**src/rtl/k12a_alu_sequencer_pkg.sv**
```systemverilog
// Shared k12a ALU-sequencer types: operand select, sequencer states and
// the fixed instruction field positions used to decode the latched word.
package k12a_alu_sequencer_pkg;

    typedef enum logic {
        ALU_OPERAND_SEL_B    = 1'b0,
        ALU_OPERAND_SEL_INST = 1'b1
    } alu_operand_sel_t;

    typedef enum logic [1:0] {
        IDLE  = 2'd0,
        EXEC  = 2'd1,
        SHIFT = 2'd2
    } alu_seq_state_t;

    localparam int unsigned ALU_SEQ_OP_LSB  = 8;
    localparam int unsigned ALU_SEQ_SEL_BIT = 11;
    localparam int unsigned ALU_SEQ_WB_BIT  = 12;
    localparam int unsigned ALU_SEQ_CNT_MSB = 2;

    localparam logic [2:0] ALU_OP_SHR = 3'h6;

endpackage

```
**src/rtl/k12a_alu_sequencer.sv**
```systemverilog
// Sequences the k12a ALU for one instruction at a time; multi-bit shifts are
// built by repeating the single-bit arithmetic shift-right.
module k12a_alu_sequencer
    import k12a_alu_sequencer_pkg::*;
(
    input  logic             clock,
    input  logic             reset,
    input  logic [15:0]      inst_in,
    input  logic             inst_valid,
    output logic             inst_ready,
    output logic [15:0]      inst,
    output logic             alu_load,
    output alu_operand_sel_t alu_operand_sel,
    output logic             a_load,
    output logic             busy,
    output logic             done
);

    alu_seq_state_t state, state_nx;
    logic [2:0]     remaining, remaining_nx;
    logic           done_nx;
    logic           ready_c, busy_c, alu_load_c, a_load_c;

    logic [2:0] op;
    logic [2:0] cnt;
    logic       wb;

    assign op  = inst[ALU_SEQ_OP_LSB +: 3];
    assign cnt = inst[ALU_SEQ_CNT_MSB:0];
    assign wb  = inst[ALU_SEQ_WB_BIT];

    always_comb begin
        alu_operand_sel = inst[ALU_SEQ_SEL_BIT] ? ALU_OPERAND_SEL_INST : ALU_OPERAND_SEL_B;
    end

    always_comb begin
        state_nx     = state;
        remaining_nx = remaining;
        done_nx      = 1'b0;
        ready_c      = 1'b0;
        busy_c       = 1'b0;
        alu_load_c   = 1'b0;
        a_load_c     = 1'b0;
        case (state)
            IDLE: begin
                ready_c = 1'b1;
                if (inst_valid) begin
                    state_nx = EXEC;
                end
            end
            EXEC: begin
                busy_c = 1'b1;
                if (op == ALU_OP_SHR && cnt == 3'd0) begin
                    state_nx = IDLE;
                    done_nx  = 1'b1;
                end else if (op != ALU_OP_SHR || cnt == 3'd1) begin
                    alu_load_c = 1'b1;
                    a_load_c   = wb;
                    state_nx   = IDLE;
                    done_nx    = 1'b1;
                end else begin
                    // First of N shift steps happens here; SHIFT covers the other N-1.
                    alu_load_c   = 1'b1;
                    a_load_c     = 1'b1;
                    remaining_nx = cnt - 3'd1;
                    state_nx     = SHIFT;
                end
            end
            SHIFT: begin
                busy_c       = 1'b1;
                alu_load_c   = 1'b1;
                remaining_nx = remaining - 3'd1;
                if (remaining == 3'd1) begin
                    a_load_c = wb;
                    state_nx = IDLE;
                    done_nx  = 1'b1;
                end else begin
                    a_load_c = 1'b1;
                end
            end
            default: begin
                state_nx = IDLE;
            end
        endcase
    end

    // Reset masks the strobes combinationally so the reset edge writes nothing to A.
    assign inst_ready = ready_c    & ~reset;
    assign busy       = busy_c     & ~reset;
    assign alu_load   = alu_load_c & ~reset;
    assign a_load     = a_load_c   & ~reset;

    always_ff @(posedge clock) begin
        if (reset) begin
            state     <= IDLE;
            inst      <= '0;
            remaining <= '0;
            done      <= 1'b0;
        end else begin
            state     <= state_nx;
            remaining <= remaining_nx;
            done      <= done_nx;
            if (state == IDLE && inst_valid) begin
                inst <= inst_in;
            end
        end
    end

endmodule

```
**config.mk**
```make
export PLATFORM = ihp-sg13g2
export DESIGN_NAME = k12a_alu_sequencer
export DESIGN_NICKNAME = d
export VERILOG_FILES = /design/src/rtl/k12a_alu_sequencer_pkg.sv /design/src/rtl/k12a_alu_sequencer.sv
export SDC_FILE = /design/constraint.sdc
export NUM_CORES = 1
export LEC_CHECK = 0
export ABC_AREA = 1
export BUFFER_PORTS_ARGS = -buffer_cell sg13g2_buf_2
export CORE_AREA = 20 20 83 86
export DETAILED_ROUTE_END_ITERATION = 6
export DIE_AREA = 0 0 103 106
export MAX_ROUTING_LAYER = Metal4
export PLACE_DENSITY = 0.82
export SLEW_MARGIN = 15
export SYNTH_ARGS = -nofsm -noshare
export SYNTH_HDL_FRONTEND = slang
export SYNTH_SLANG_ARGS = --single-unit
```
**constraint.sdc**
```tcl
create_clock -name clock -period 2.1 [get_ports clock]
set_input_delay 0.63 -clock clock [delete_from_list [all_inputs] [get_ports clock]]
set_output_delay 0.63 -clock clock [all_outputs]
set_load 0.02 [all_outputs]
```
Word level (Yosys, flattened, before mapping) --
Index checks and enable logic that the tools add are counted.
Cells by class: bitwise logic cells 5, add/subtract/negate cells 2, equality and inequality tests 10, multiplexer cells 21, reduce and logical (&&, ||, !) cells 9
Operators with widths (count):
- 2-to-1 mux 1 bit | 10
- 2-to-1 mux 2 bit | 4
- inequality test 2 bit (second input constant) | 4
- equality test 3 x 1 -> 1 bit (second input constant) | 2
- 2-to-1 mux 3 bit | 2
- case mux 1 bit (2 select lines) | 3
- case mux 2 bit (3 select lines) | 1
- case mux 3 bit (2 select lines) | 1
- subtractor 3 x 1 -> 3 bit (second input constant) | 2
- AND 1 bit | 4
- equality test 3 bit (second input constant) | 1
- zero test 3 bit | 1
- inequality test 3 bit (second input constant) | 1
- AND reduction 3 bit | 1
- equality test 2 x 1 -> 1 bit (second input constant) | 1
- equality test 2 bit (second input constant) | 1
- logical AND 1 bit | 2
- zero test 2 bit | 1
- AND reduction 2 bit | 1
- nonzero test 2 bit | 1
- OR reduction 2 bit | 1
- logical OR 1 bit | 1
- inverter 1 bit | 1
Word-level totals: register bits after elaboration 22, input bits 19, output and inout port bits 22, word-level logic and storage cells 51

Longest topological paths before layout --
Gate-level depths: netlist of run 1.
word-level depth 6, depth in mapped cells 8, mapped depth without buffers 8

Worst setup path after synthesis of run 1 --
No wires, ideal clock.
kind in2out, from input port reset, to output port inst_ready, data required time 1470 ps, stages 1, arrival 849 ps, buffers on the path 0, setup slack 621 ps, path through nor3_1
Between the ends: word-level cells in the longest chain between the ends 2
Ends and longest elaborated chain:
- from (decl) | RTL line k12a_alu_sequencer.sv:7 | input logic reset,
- inverter 1 bit | RTL line k12a_alu_sequencer.sv:88 | assign inst_ready = ready_c & ~reset;
- AND 1 bit | RTL line k12a_alu_sequencer.sv:88
- to (decl) | RTL line k12a_alu_sequencer.sv:10 | output logic inst_ready,
Every way passes these cells.

Worst setup path after layout of run 1 --
from register inst[1], to output port a_load
Between the ends: word-level cells in the longest chain between the ends 6, elaborated cells on any way between the ends 8, those cells by class eq/ne (1); mux (3); bitwise (1); reduce/logical (3)
Ends and longest elaborated chain:
- from (decl) | RTL line k12a_alu_sequencer.sv:11 | output logic [15:0] inst,
- from (signal assigned) | RTL line k12a_alu_sequencer.sv:104 | inst <= inst_in;
- equality test 3 x 1 -> 1 bit | RTL line k12a_alu_sequencer.sv:56 | end else if (op != ALU_OP_SHR || cnt == 3'd1) begin
- logical OR 1 bit | RTL line k12a_alu_sequencer.sv:56
- 2-to-1 mux 1 bit | RTL line k12a_alu_sequencer.sv:56
- 2-to-1 mux 1 bit * | RTL line k12a_alu_sequencer.sv:53 | if (op == ALU_OP_SHR && cnt == 3'd0) begin
- case mux 1 bit (2 select lines) * | RTL line k12a_alu_sequencer.sv:44 | case (state)
- AND 1 bit * | RTL line k12a_alu_sequencer.sv:91 | assign a_load = a_load_c & ~reset;
- to (decl) | RTL line k12a_alu_sequencer.sv:14 | output logic a_load,
Mark *: on every way between the ends. The rest lies on a longest branch, timed or not.

==> results of run 1 <==
metal layers:
metal / part of all wire / vias to the layer above
Metal5: 0 / -
Metal4: 0.031 / 0
Metal3: 0.38 / 28
Metal2: 0.59 / 446
Metal1: - / 566
through the flow:
stage | std cells | utilization | hold WS [ns] | power (W)
global placement | 198 | 0.668 | 0.275 | 0.000716
finish | 205 | 0.683 | 0.294 | 0.000850
detailed placement | 198 | 0.668 | 0.280 | 0.000721
floorplan | 157 | - | 0.324 | 0.000676
CTS | 205 | 0.683 | 0.300 | 0.000856
global route | 205 | 0.683 | 0.321 | 0.000882
worst max-delay path: stages, from the launching register on:
cell and delay, ns:
dfrbpq_1 0.22, inv_1 0.07, nand3_1 0.16, nor2_1 0.09, nor2_1 0.06, o21ai_1 0.05, a21oi_1 0.07, buf_2 0.11
sequential cells by signal, indices dropped and copies added (netlist names):
| name | count |
|---|---|
| done | 1 |
| inst | 16 |
| remaining | 3 |
| state | 2 |
final cells by class:
cell class / instances / share of cell area
sequential: 22 / 0.418
timing repair buffer: 47 / 0.160
multi-input combinational: 81 / 0.278
clock inverter: 2 / 0.00422
clock buffer: 5 / 0.0176
tie: 22 / 0.0619
inverter: 26 / 0.0598
path summary, 6_finish.rpt:
check | start | endpoint | cells after the start
hold reg to reg | inst[4] | inst[4] | 2
setup / recovery | inst[1] | a_load | 7
hold / removal | inst[4] | inst[4] | 2
setup reg to reg | inst[10] | remaining[2] | 7
power by group through the flow:
stage / Sequential (W) / Combinational [W] / Clock (W)
after floorplan: 0.000627 / 0.0000491 / 0
after global placement: 0.000613 / 0.000103 / 0
after detailed placement: 0.000614 / 0.000107 / 0
after CTS: 0.000604 / 0.000107 / 0.000145
after global routing: 0.000605 / 0.000118 / 0.000159
final: 0.000604 / 0.000106 / 0.000139
logic make-up (layout without fill, tap and decap cells):
kind of cell / Yosys count / in the layout / synth area share
compound gates: 44 / 44 / 0.199
xor+xnor: 1 / 1 / 0.00719
buf+inv: 32 / 80 / 0.108
flops: 22 / 22 / 0.534
other cells: 1 / 22 / 0.00359
simple gates: 36 / 36 / 0.148
cell usage after synthesis:
cell / count
a21o_1: 1
nor2_2: 2
buf_8: 1
buf_1: 3
nor3_1: 2
nand3_1: 9
nand2b_1: 1
a21oi_1: 22
dfrbpq_1: 22
inv_2: 1
xnor2_1: 1
nor2_1: 7
nor2b_1: 3
inv_1: 23
nand2_1: 11
nand2_2: 1
tiehi: 1
buf_2: 2
o21ai_1: 21
inv_4: 2
==> impl_metrics.ini, run 1 <==
[outcome]
status = completed

[route]
vias = 1040
wl_per_cell_microns = 20.0
ant_nets = 0
drt-metal2-wl_mm = 2.41
route.metal4.wl_microns = 129
viasPerCell = 5.07
wirelength_mm = 4.11
drtIter0Drc = 43
drc = 0
dr_wl_metal3_mm = 1.57
drtPass1Iterations = 4

[clocking]
holdBufCountCts = 0
ctsLongestPathBuffers = 2
clkLatencyLatePin_ns = 0.20
htreeDepth = 2
post-cts-setup-buffers = 0
cts_resized = 0
cts-root-buf = buf_2
tritoncts = done
cts.sinks = 22
clkSlewWorstSetupHoldPaths_ns = 0.07
cts_made_buffers = 5

[setup_path]
startpoint_type = flip-flop
worst-path-max-fanout = 4
reg2reg_slack_ns = 1.07
crit_required_ns = 1.47
cp.arrival_ns = 1.03
crit_path_end_kind = primary output
crit_type = reg2out

[grt]
grt_start_max_net_pins = 9
grt_pass1_vias = 1040
antenna_found_initial = 0
grt.busiest_layer = Metal2
grt_overflow_total = 0
gr-usage-metal4 = 0.00460
grt_util_metal3 = 0.0734
grt_usage = 0.0786
grt_pass1_wl_mm = 6.42
metal2_usage = 0.160

[finish]
diodes = 0
final_cell_mix = buf_2, inv_1, a21oi_1, dfrbpq_1, tiehi
fillers = 193
nNetsFinal = 224
area_delta_synth_final_pct = 27.7
final_common_cell = buf_2
final-seq-area_sq_um = 1080
layout-drive-gt1-share = 0.249
fin_area_sq_um = 2580
multi_input_area_sq_um = 717

[floorplanning]
io_pins = 41
rows = 16
die_w_microns = 103
die_y_microns = 106
n_tap_cell = 0
die_area_sq_um = 10900
coreArea_sq_um = 3770
floorplan.initialDensity = 0.535

[timing]
fmax_ghz = 0.603
worst_pin_slew_ns = 0.210
setup_violations = 0
post-route-min-period_ns = 1.66
hold_viol_final = 0
tns_ns = 0
drv_slew = 0
drv_fanout = 0
period_share = 0.790
fin_skew_ns = 0.00758
fin_ws_ns = 0.441
slew_headroom = 0.916
rsz0062_at_grt = no

[synth]
synth_top_area_cell = dfrbpq_1
ys_ff_latch = 22
yosysUniqueCellTypes = 20
syn-cell-area_sq_um = 2020
yosysWarnings = 1
avgSynthCellArea_sq_um = 14.8
synth-seq-area-share = 0.534
synthTopCellsByArea = dfrbpq_1, a21oi_1, o21ai_1
synth_cells = 136
yosys.area.top_type_share = 0.534

[place]
routabilityCongestion = 0.689
post-dp-hpwl_mm = 3.43
place_area_sq_um = 2520
port_buffers = 40
dp_slack_ns = 0.529

[power]
p_sw_w = 0.000165
clock_power_share = 0.164
ir_drop_mv = 3.25
power_density_nw_per_um2 = 329
p_leak_nw = 88.3
intPower_w = 0.000684
netSwitchingFraction = 0.195
p_comb_frac = 0.125
power_frac_seq = 0.711

[worst_hold_path]
hold_class = reg2reg

[flow_run]
max_cap_violations = 0
No activity file was read; power rests on OpenSTA's default activity.
==> run 2: changes to the inputs <==
- ABC_AREA: 1 -> 0
- CORE_AREA: 20 20 83 86 -> default
- CORE_MARGIN: default -> 20
- CORE_UTILIZATION: default -> 46
- DIE_AREA: 0 0 103 106 -> default
- PLACE_DENSITY: 0.82 -> 0.77
- clock period: 2.1 -> 1.36 ns (I/O delays scaled with it)
==> run 2 against run 1 <==
The flow now finishes with violations (negative setup slack). Count of clock-buffer cells in the layout unchanged. Wire length is 5.4% higher. Clock skew about the same. Global-route usage barely moved. Non-clock buffer count is 9 higher. Combinational power rose by 36%. Synthesized cell count shrank 4.4%. Worst hold slack improved by 0.015 ns. Sequential power up 53%. Setup slack got worse by 0.52 ns. Area after synthesis unchanged. Critical path depth decreased by 2. Critical path type unchanged. Largest cell class unchanged. Largest power group unchanged.
==> impl_metrics.ini, run 2 <==
[floorplanning]
die_w_microns = 106
n_tap_cell = 0
die_y_microns = 106
floorplan.initialDensity = 0.508
io_pins = 41
die_area_sq_um = 11300
coreArea_sq_um = 3980
rows = 16

[timing]
fin_ws_ns = -0.0759
period_share = 1.06
fin_skew_ns = 0.00783
rsz0062_at_grt = yes
drv_fanout = 0
hold_viol_final = 0
drv_slew = 0
setup_violations = 2
post-route-min-period_ns = 1.44
fmax_ghz = 0.696
slew_headroom = 0.919
worst_pin_slew_ns = 0.203

[route]
wl_per_cell_microns = 20.9
ant_nets = 0
wirelength_mm = 4.33
viasPerCell = 5.01
drtIter0Drc = 74
drtPass1Iterations = 4
drc = 0
vias = 1037

[finish]
nNetsFinal = 226
multi_input_area_sq_um = 891
area_delta_synth_final_pct = 33.6
fillers = 206
reg_top3 = inst (16), remaining (3), state (2)
final_cell_mix = buf_2, nand2_1, tiehi, a21oi_1, dfrbpq_1
final_common_cell = buf_2
layout-drive-gt1-share = 0.271
largest_reg_flops = 16
diodes = 0
final-seq-area_sq_um = 1090
top_register = inst

[grt]
antenna_found_initial = 0
grt_overflow_total = 0
grt_pass1_wl_mm = 6.76
grt_pass1_vias = 1074
grt_usage = 0.0785
grt_start_max_net_pins = 9

[synth]
synth_top_area_cell = dfrbpq_1
syn-cell-area_sq_um = 2020
synth_ff_type = dfrbpq_1
yosys.area.top_type_share = 0.534
synth.most_common_cell = nand2_1
synth-seq-area-share = 0.534
ys_ff_latch = 22
synthTopCellsByCount = nand2_1, a21oi_1, dfrbpq_1, nor2_1, buf_1
synth_cells = 130
yosysWarnings = 1
avgSynthCellArea_sq_um = 15.5
yosysUniqueCellTypes = 24
synthTopCellsByArea = dfrbpq_1, nand2_1, a21oi_1

[power]
fin_total_pwr_w = 0.00130
intPower_w = 0.00105
netSwitchingFraction = 0.191
clock_power_share = 0.173
p_sw_w = 0.000248
power_frac_seq = 0.715
ir_drop_mv = 5.77
p_comb_frac = 0.111
power_density_nw_per_um2 = 480
p_leak_nw = 92.0

[setup_path]
max_stage_delay_ns = 0.27
crit_type = reg2out
worst-path-max-fanout = 6
crit_path_end_kind = primary output
startpoint_type = flip-flop
cp_top_family = flip-flops
reg2reg_slack_ns = 0.22
crit_required_ns = 0.95
crit_chain = nor2_1, or2_2, a21o_1, a21oi_2, buf_8
critPathBufInv = 1
critPathSlowestCell = dfrbpq_1
cp.arrival_ns = 1.03

[clocking]
clkLatencyLatePin_ns = 0.21
cts-root-buf = buf_2
htreeDepth = 2
cts_made_buffers = 5
clkSlewWorstSetupHoldPaths_ns = 0.07
ctsLongestPathBuffers = 2
cts.sinks = 22
holdBufCountCts = 0
tritoncts = done

[place]
post-dp-hpwl_mm = 3.45
port_buffers = 40
routabilityCongestion = 0.687
dp_slack_ns = 0.0809

[outcome]
status = finished with violations
violations = negative setup slack

[worst_hold_path]
hold_class = reg2reg

[flow_run]
max_cap_violations = 0
run 2: path summary, 6_finish.rpt:
check / from / to / cells after the start
max: inst[2] / a_load / 5
min: inst[14] / inst[14] / 2
max reg2reg: inst[8] / remaining[0] / 7
min reg2reg: inst[14] / inst[14] / 2
run 2: layer usage:
layer / wire length (microns) / vias to the layer above / GRT usage
Metal5: 0 / - / -
Metal4: 107 / 0 / 0.00395
Metal3: 1810 / 13 / 0.0820
Metal2: 2410 / 442 / 0.149
Metal1: - / 582 / -
run 2: cell families after synthesis:
logic type	share of synthesized area
and+or+nand+nor	0.276
AOI/OAI and AO/OA	0.126
DFF	0.534
buffers and inverters	0.0323
xor gates and xnor gates	0.0288
other	0.00359
run 2: power groups by stage:
stage	logic (W)	clock network, W	registers [W]
5_1_grt	0.000160	0.000257	0.000928
4_1_cts	0.000145	0.000226	0.000927
6_report	0.000144	0.000225	0.000927
3_5_place_dp	0.000142	0	0.000943
2_1_floorplan	0.0000681	0	0.000954
3_3_place_gp	0.000138	0	0.000941
run 2: cell type report:
class / instances / area share
multi-input cells: 98 / 0.330
repair buffers: 56 / 0.184
clock inverters: 2 / 0.00403
flip-flops and latches: 22 / 0.402
clock buffers: 5 / 0.0168
tie cells: 22 / 0.0592
inverters: 2 / 0.00403
run 2: worst reg2reg max path, stage by stage, from the launching register on:
cell and delay (ns):
dfrbpq_2 0.20, nand3b_1 0.14, buf_2 0.12, buf_1 0.06, buf_1 0.09, nor3_2 0.15, a21oi_1 0.09, a221oi_1 0.16
run 2: metrics by stage:
step	cell area, sq um	util	setup TNS [ns]	hold WS [ns]	std cells
CTS	2680	0.673	-0.140	0.309	205
finish	2700	0.678	-0.127	0.309	207
floorplan	2170	-	0	0.315	151
detailed placement	2550	0.642	0	0.290	194
global placement	2550	0.642	0	0.285	194
global route	2700	0.678	-0.347	0.330	207
run 2: timing repair:
item | CTS | global route
gates cloned | 0 | 0
pin swaps | 2 | 2
endpoints found under the setup margin | 2 | 3
setup buffers | 4 | 2
gates resized for setup | 8 | 1
hold endpoints to repair | 0 | 0
==> run 3: changes to the inputs <==
- PLACE_DENSITY: 0.77 -> 0.86
==> run 3 against run 2 <==
The flow still finishes with violations (negative setup slack). Setup slack improved by 0.0079 ns. Sequential power barely moved. Die area unchanged. Global-route usage up 0.46 points. Clock power fell by 4%. Critical path depth grew 1. Final cell count decreased by 0.48%. Clock skew hardly changed. Via count is 4.1% higher. Cell area down 0.34%. Critical path type unchanged. Critical endpoint unchanged.
==> impl_metrics.ini, run 3 (synthesis gave the netlist of run 2 again) <==
[outcome]
status = finished with violations
violations = negative setup slack

[setup_path]
reg2reg_from = inst[8]
cp.arrival_ns = 1.02
max_stage_delay_ns = 0.20
crit_type = reg2out
critPathSlowestCell = dfrbpq_1
crit_required_ns = 0.95
cp-startpoint = inst[8]
reg2reg_slack_ns = 0.23
crit_path_end = a_load
crit_path_end_kind = primary output
critPathBufInv = 2
reg2reg_to = remaining[0]
cp_top_family = compound AO/OA/AOI/OAI gates
crit_chain = nand3b_1, buf_2, o21ai_1, a21o_1, a21oi_2, buf_8
startpoint_type = flip-flop
r2r_cells = 7
cp.depth = 6
worst-path-max-fanout = 3

[finish]
top_register = inst
finalNonFillerCells = 206
nNetsFinal = 225
layout-drive-gt1-share = 0.277
fillers = 195
final_cell_mix = buf_2, nand2_1, tiehi, a21oi_1, dfrbpq_1
final_common_cell = buf_2
multi_input_area_sq_um = 885
final_util = 0.676
fin_area_sq_um = 2690
area_delta_synth_final_pct = 33.2
reg_top3 = inst (16), remaining (3), state (2)
diodes = 0
final-seq-area_sq_um = 1090
largest_reg_flops = 16

[floorplanning]
io_pins = 41
coreArea_sq_um = 3980
die_y_microns = 106
n_tap_cell = 0
die_area_sq_um = 11300
die_w_microns = 106
floorplan.initialDensity = 0.508
rows = 16

[route]
route.metal4.wl_microns = 110
drtIter0Drc = 114
drc = 0
vias = 1080
wl_per_cell_microns = 22.0
dr_wl_metal3_mm = 1.46
drtPass1Iterations = 4
viasPerCell = 5.24
ant_nets = 0
wirelength_mm = 4.53
dr.max_layer_used = Metal4
drt-metal2-wl_mm = 2.96

[timing]
fmax_ghz = 0.700
rsz0062_at_grt = yes
worst_pin_slew_ns = 0.171
fin_skew_ns = 0.00768
post-route-min-period_ns = 1.43
hold_viol_final = 0
period_share = 1.05
tns_ns = -0.0926
slew_headroom = 0.932
setup_violations = 2
fin_ws_ns = -0.0680
drv_fanout = 0
drv_slew = 0

[power]
p_leak_nw = 95.5
ir_drop_mv = 8.63
power_density_nw_per_um2 = 481

[grt]
grt_start_max_net_pins = 9
grt_usage = 0.0831
grt_pass1_wl_mm = 7.14
antenna_found_initial = 0
grt_overflow_total = 0
grt_pass1_vias = 1092

[clocking]
ctsLongestPathBuffers = 2
holdBufCountCts = 0
cts.sinks = 22
clkSlewWorstSetupHoldPaths_ns = 0.07
tritoncts = done
cts-root-buf = buf_2
clkLatencyLatePin_ns = 0.20
cts_made_buffers = 5
htreeDepth = 2

[flow_run]
max_cap_violations = 0

[worst_hold_path]
holdPathStages = 2
hold_class = reg2reg

[place]
dpl.cell_count = 193
port_buffers = 40
post-dp-hpwl_mm = 3.54
place_area_sq_um = 2550
routabilityCongestion = 0.622
run 3: changes by cell type in the layout (fill, tap and decap cells not counted):
| cell | change |
|---|---|
| nand2b_2 | -1 |
| dfrbpq_2 | +2 |
| nand2b_1 | +1 |
| buf_1 | -1 |
| dfrbpq_1 | -2 |
run 3: worst min path at each step:
stage                   endpoint  slack (ns)    startpoint
floorplan           remaining[2]        0.32  remaining[2]
global placement         inst[4]        0.29       inst[4]
detailed placement      inst[13]        0.29      inst[13]
CTS                     inst[13]        0.31      inst[13]
global route             inst[7]        0.33       inst[7]
finish                  inst[13]        0.31      inst[13]
run 3: what timing repair did:
item / CTS / global route
pin swaps: 2 / 1
setup buffers: 4 / 2
endpoints found under the setup margin: 2 / 3
resized for setup: 7 / 3
run 3: through the flow:
stage,hold WS [ns],worst slack [ns],total power (W)
floorplan,0.315,0.0603,0.00102
global placement,0.288,0.157,0.00108
detailed placement,0.293,0.126,0.00108
CTS,0.312,-0.0488,0.00129
global route,0.331,-0.126,0.00134
finish,0.312,-0.0680,0.00129
run 3: tightest hold or removal path, cell delays in order (launching register included):
cell	delay, ns
dfrbpq_1	0.19
nand2_1	0.04
a21oi_1	0.05
run 3: final cells by class:
type / instances / share of cell area
flip-flops and latches: 22 / 0.405
repair buffers: 55 / 0.182
multi-input cells: 98 / 0.329
clock buffers: 5 / 0.0169
tie cells: 22 / 0.0594
inverters: 2 / 0.00405
clock inverters: 2 / 0.00405
run 3: per-layer routing:
metal   global-route usage  vias to the layer above
Metal4                   0                        0
Metal1                   -                      575
Metal2               0.184                      476
Metal3              0.0698                       29
Metal5                   -                        -
run 3: power breakdown:
group	switching, W	internal, W	total (W)
Sequential	0.0000194	0.000911	0.000930
Combinational	0.0000864	0.0000612	0.000148
Clock	0.000138	0.0000781	0.000216
Total	0.000244	0.00105	0.00129
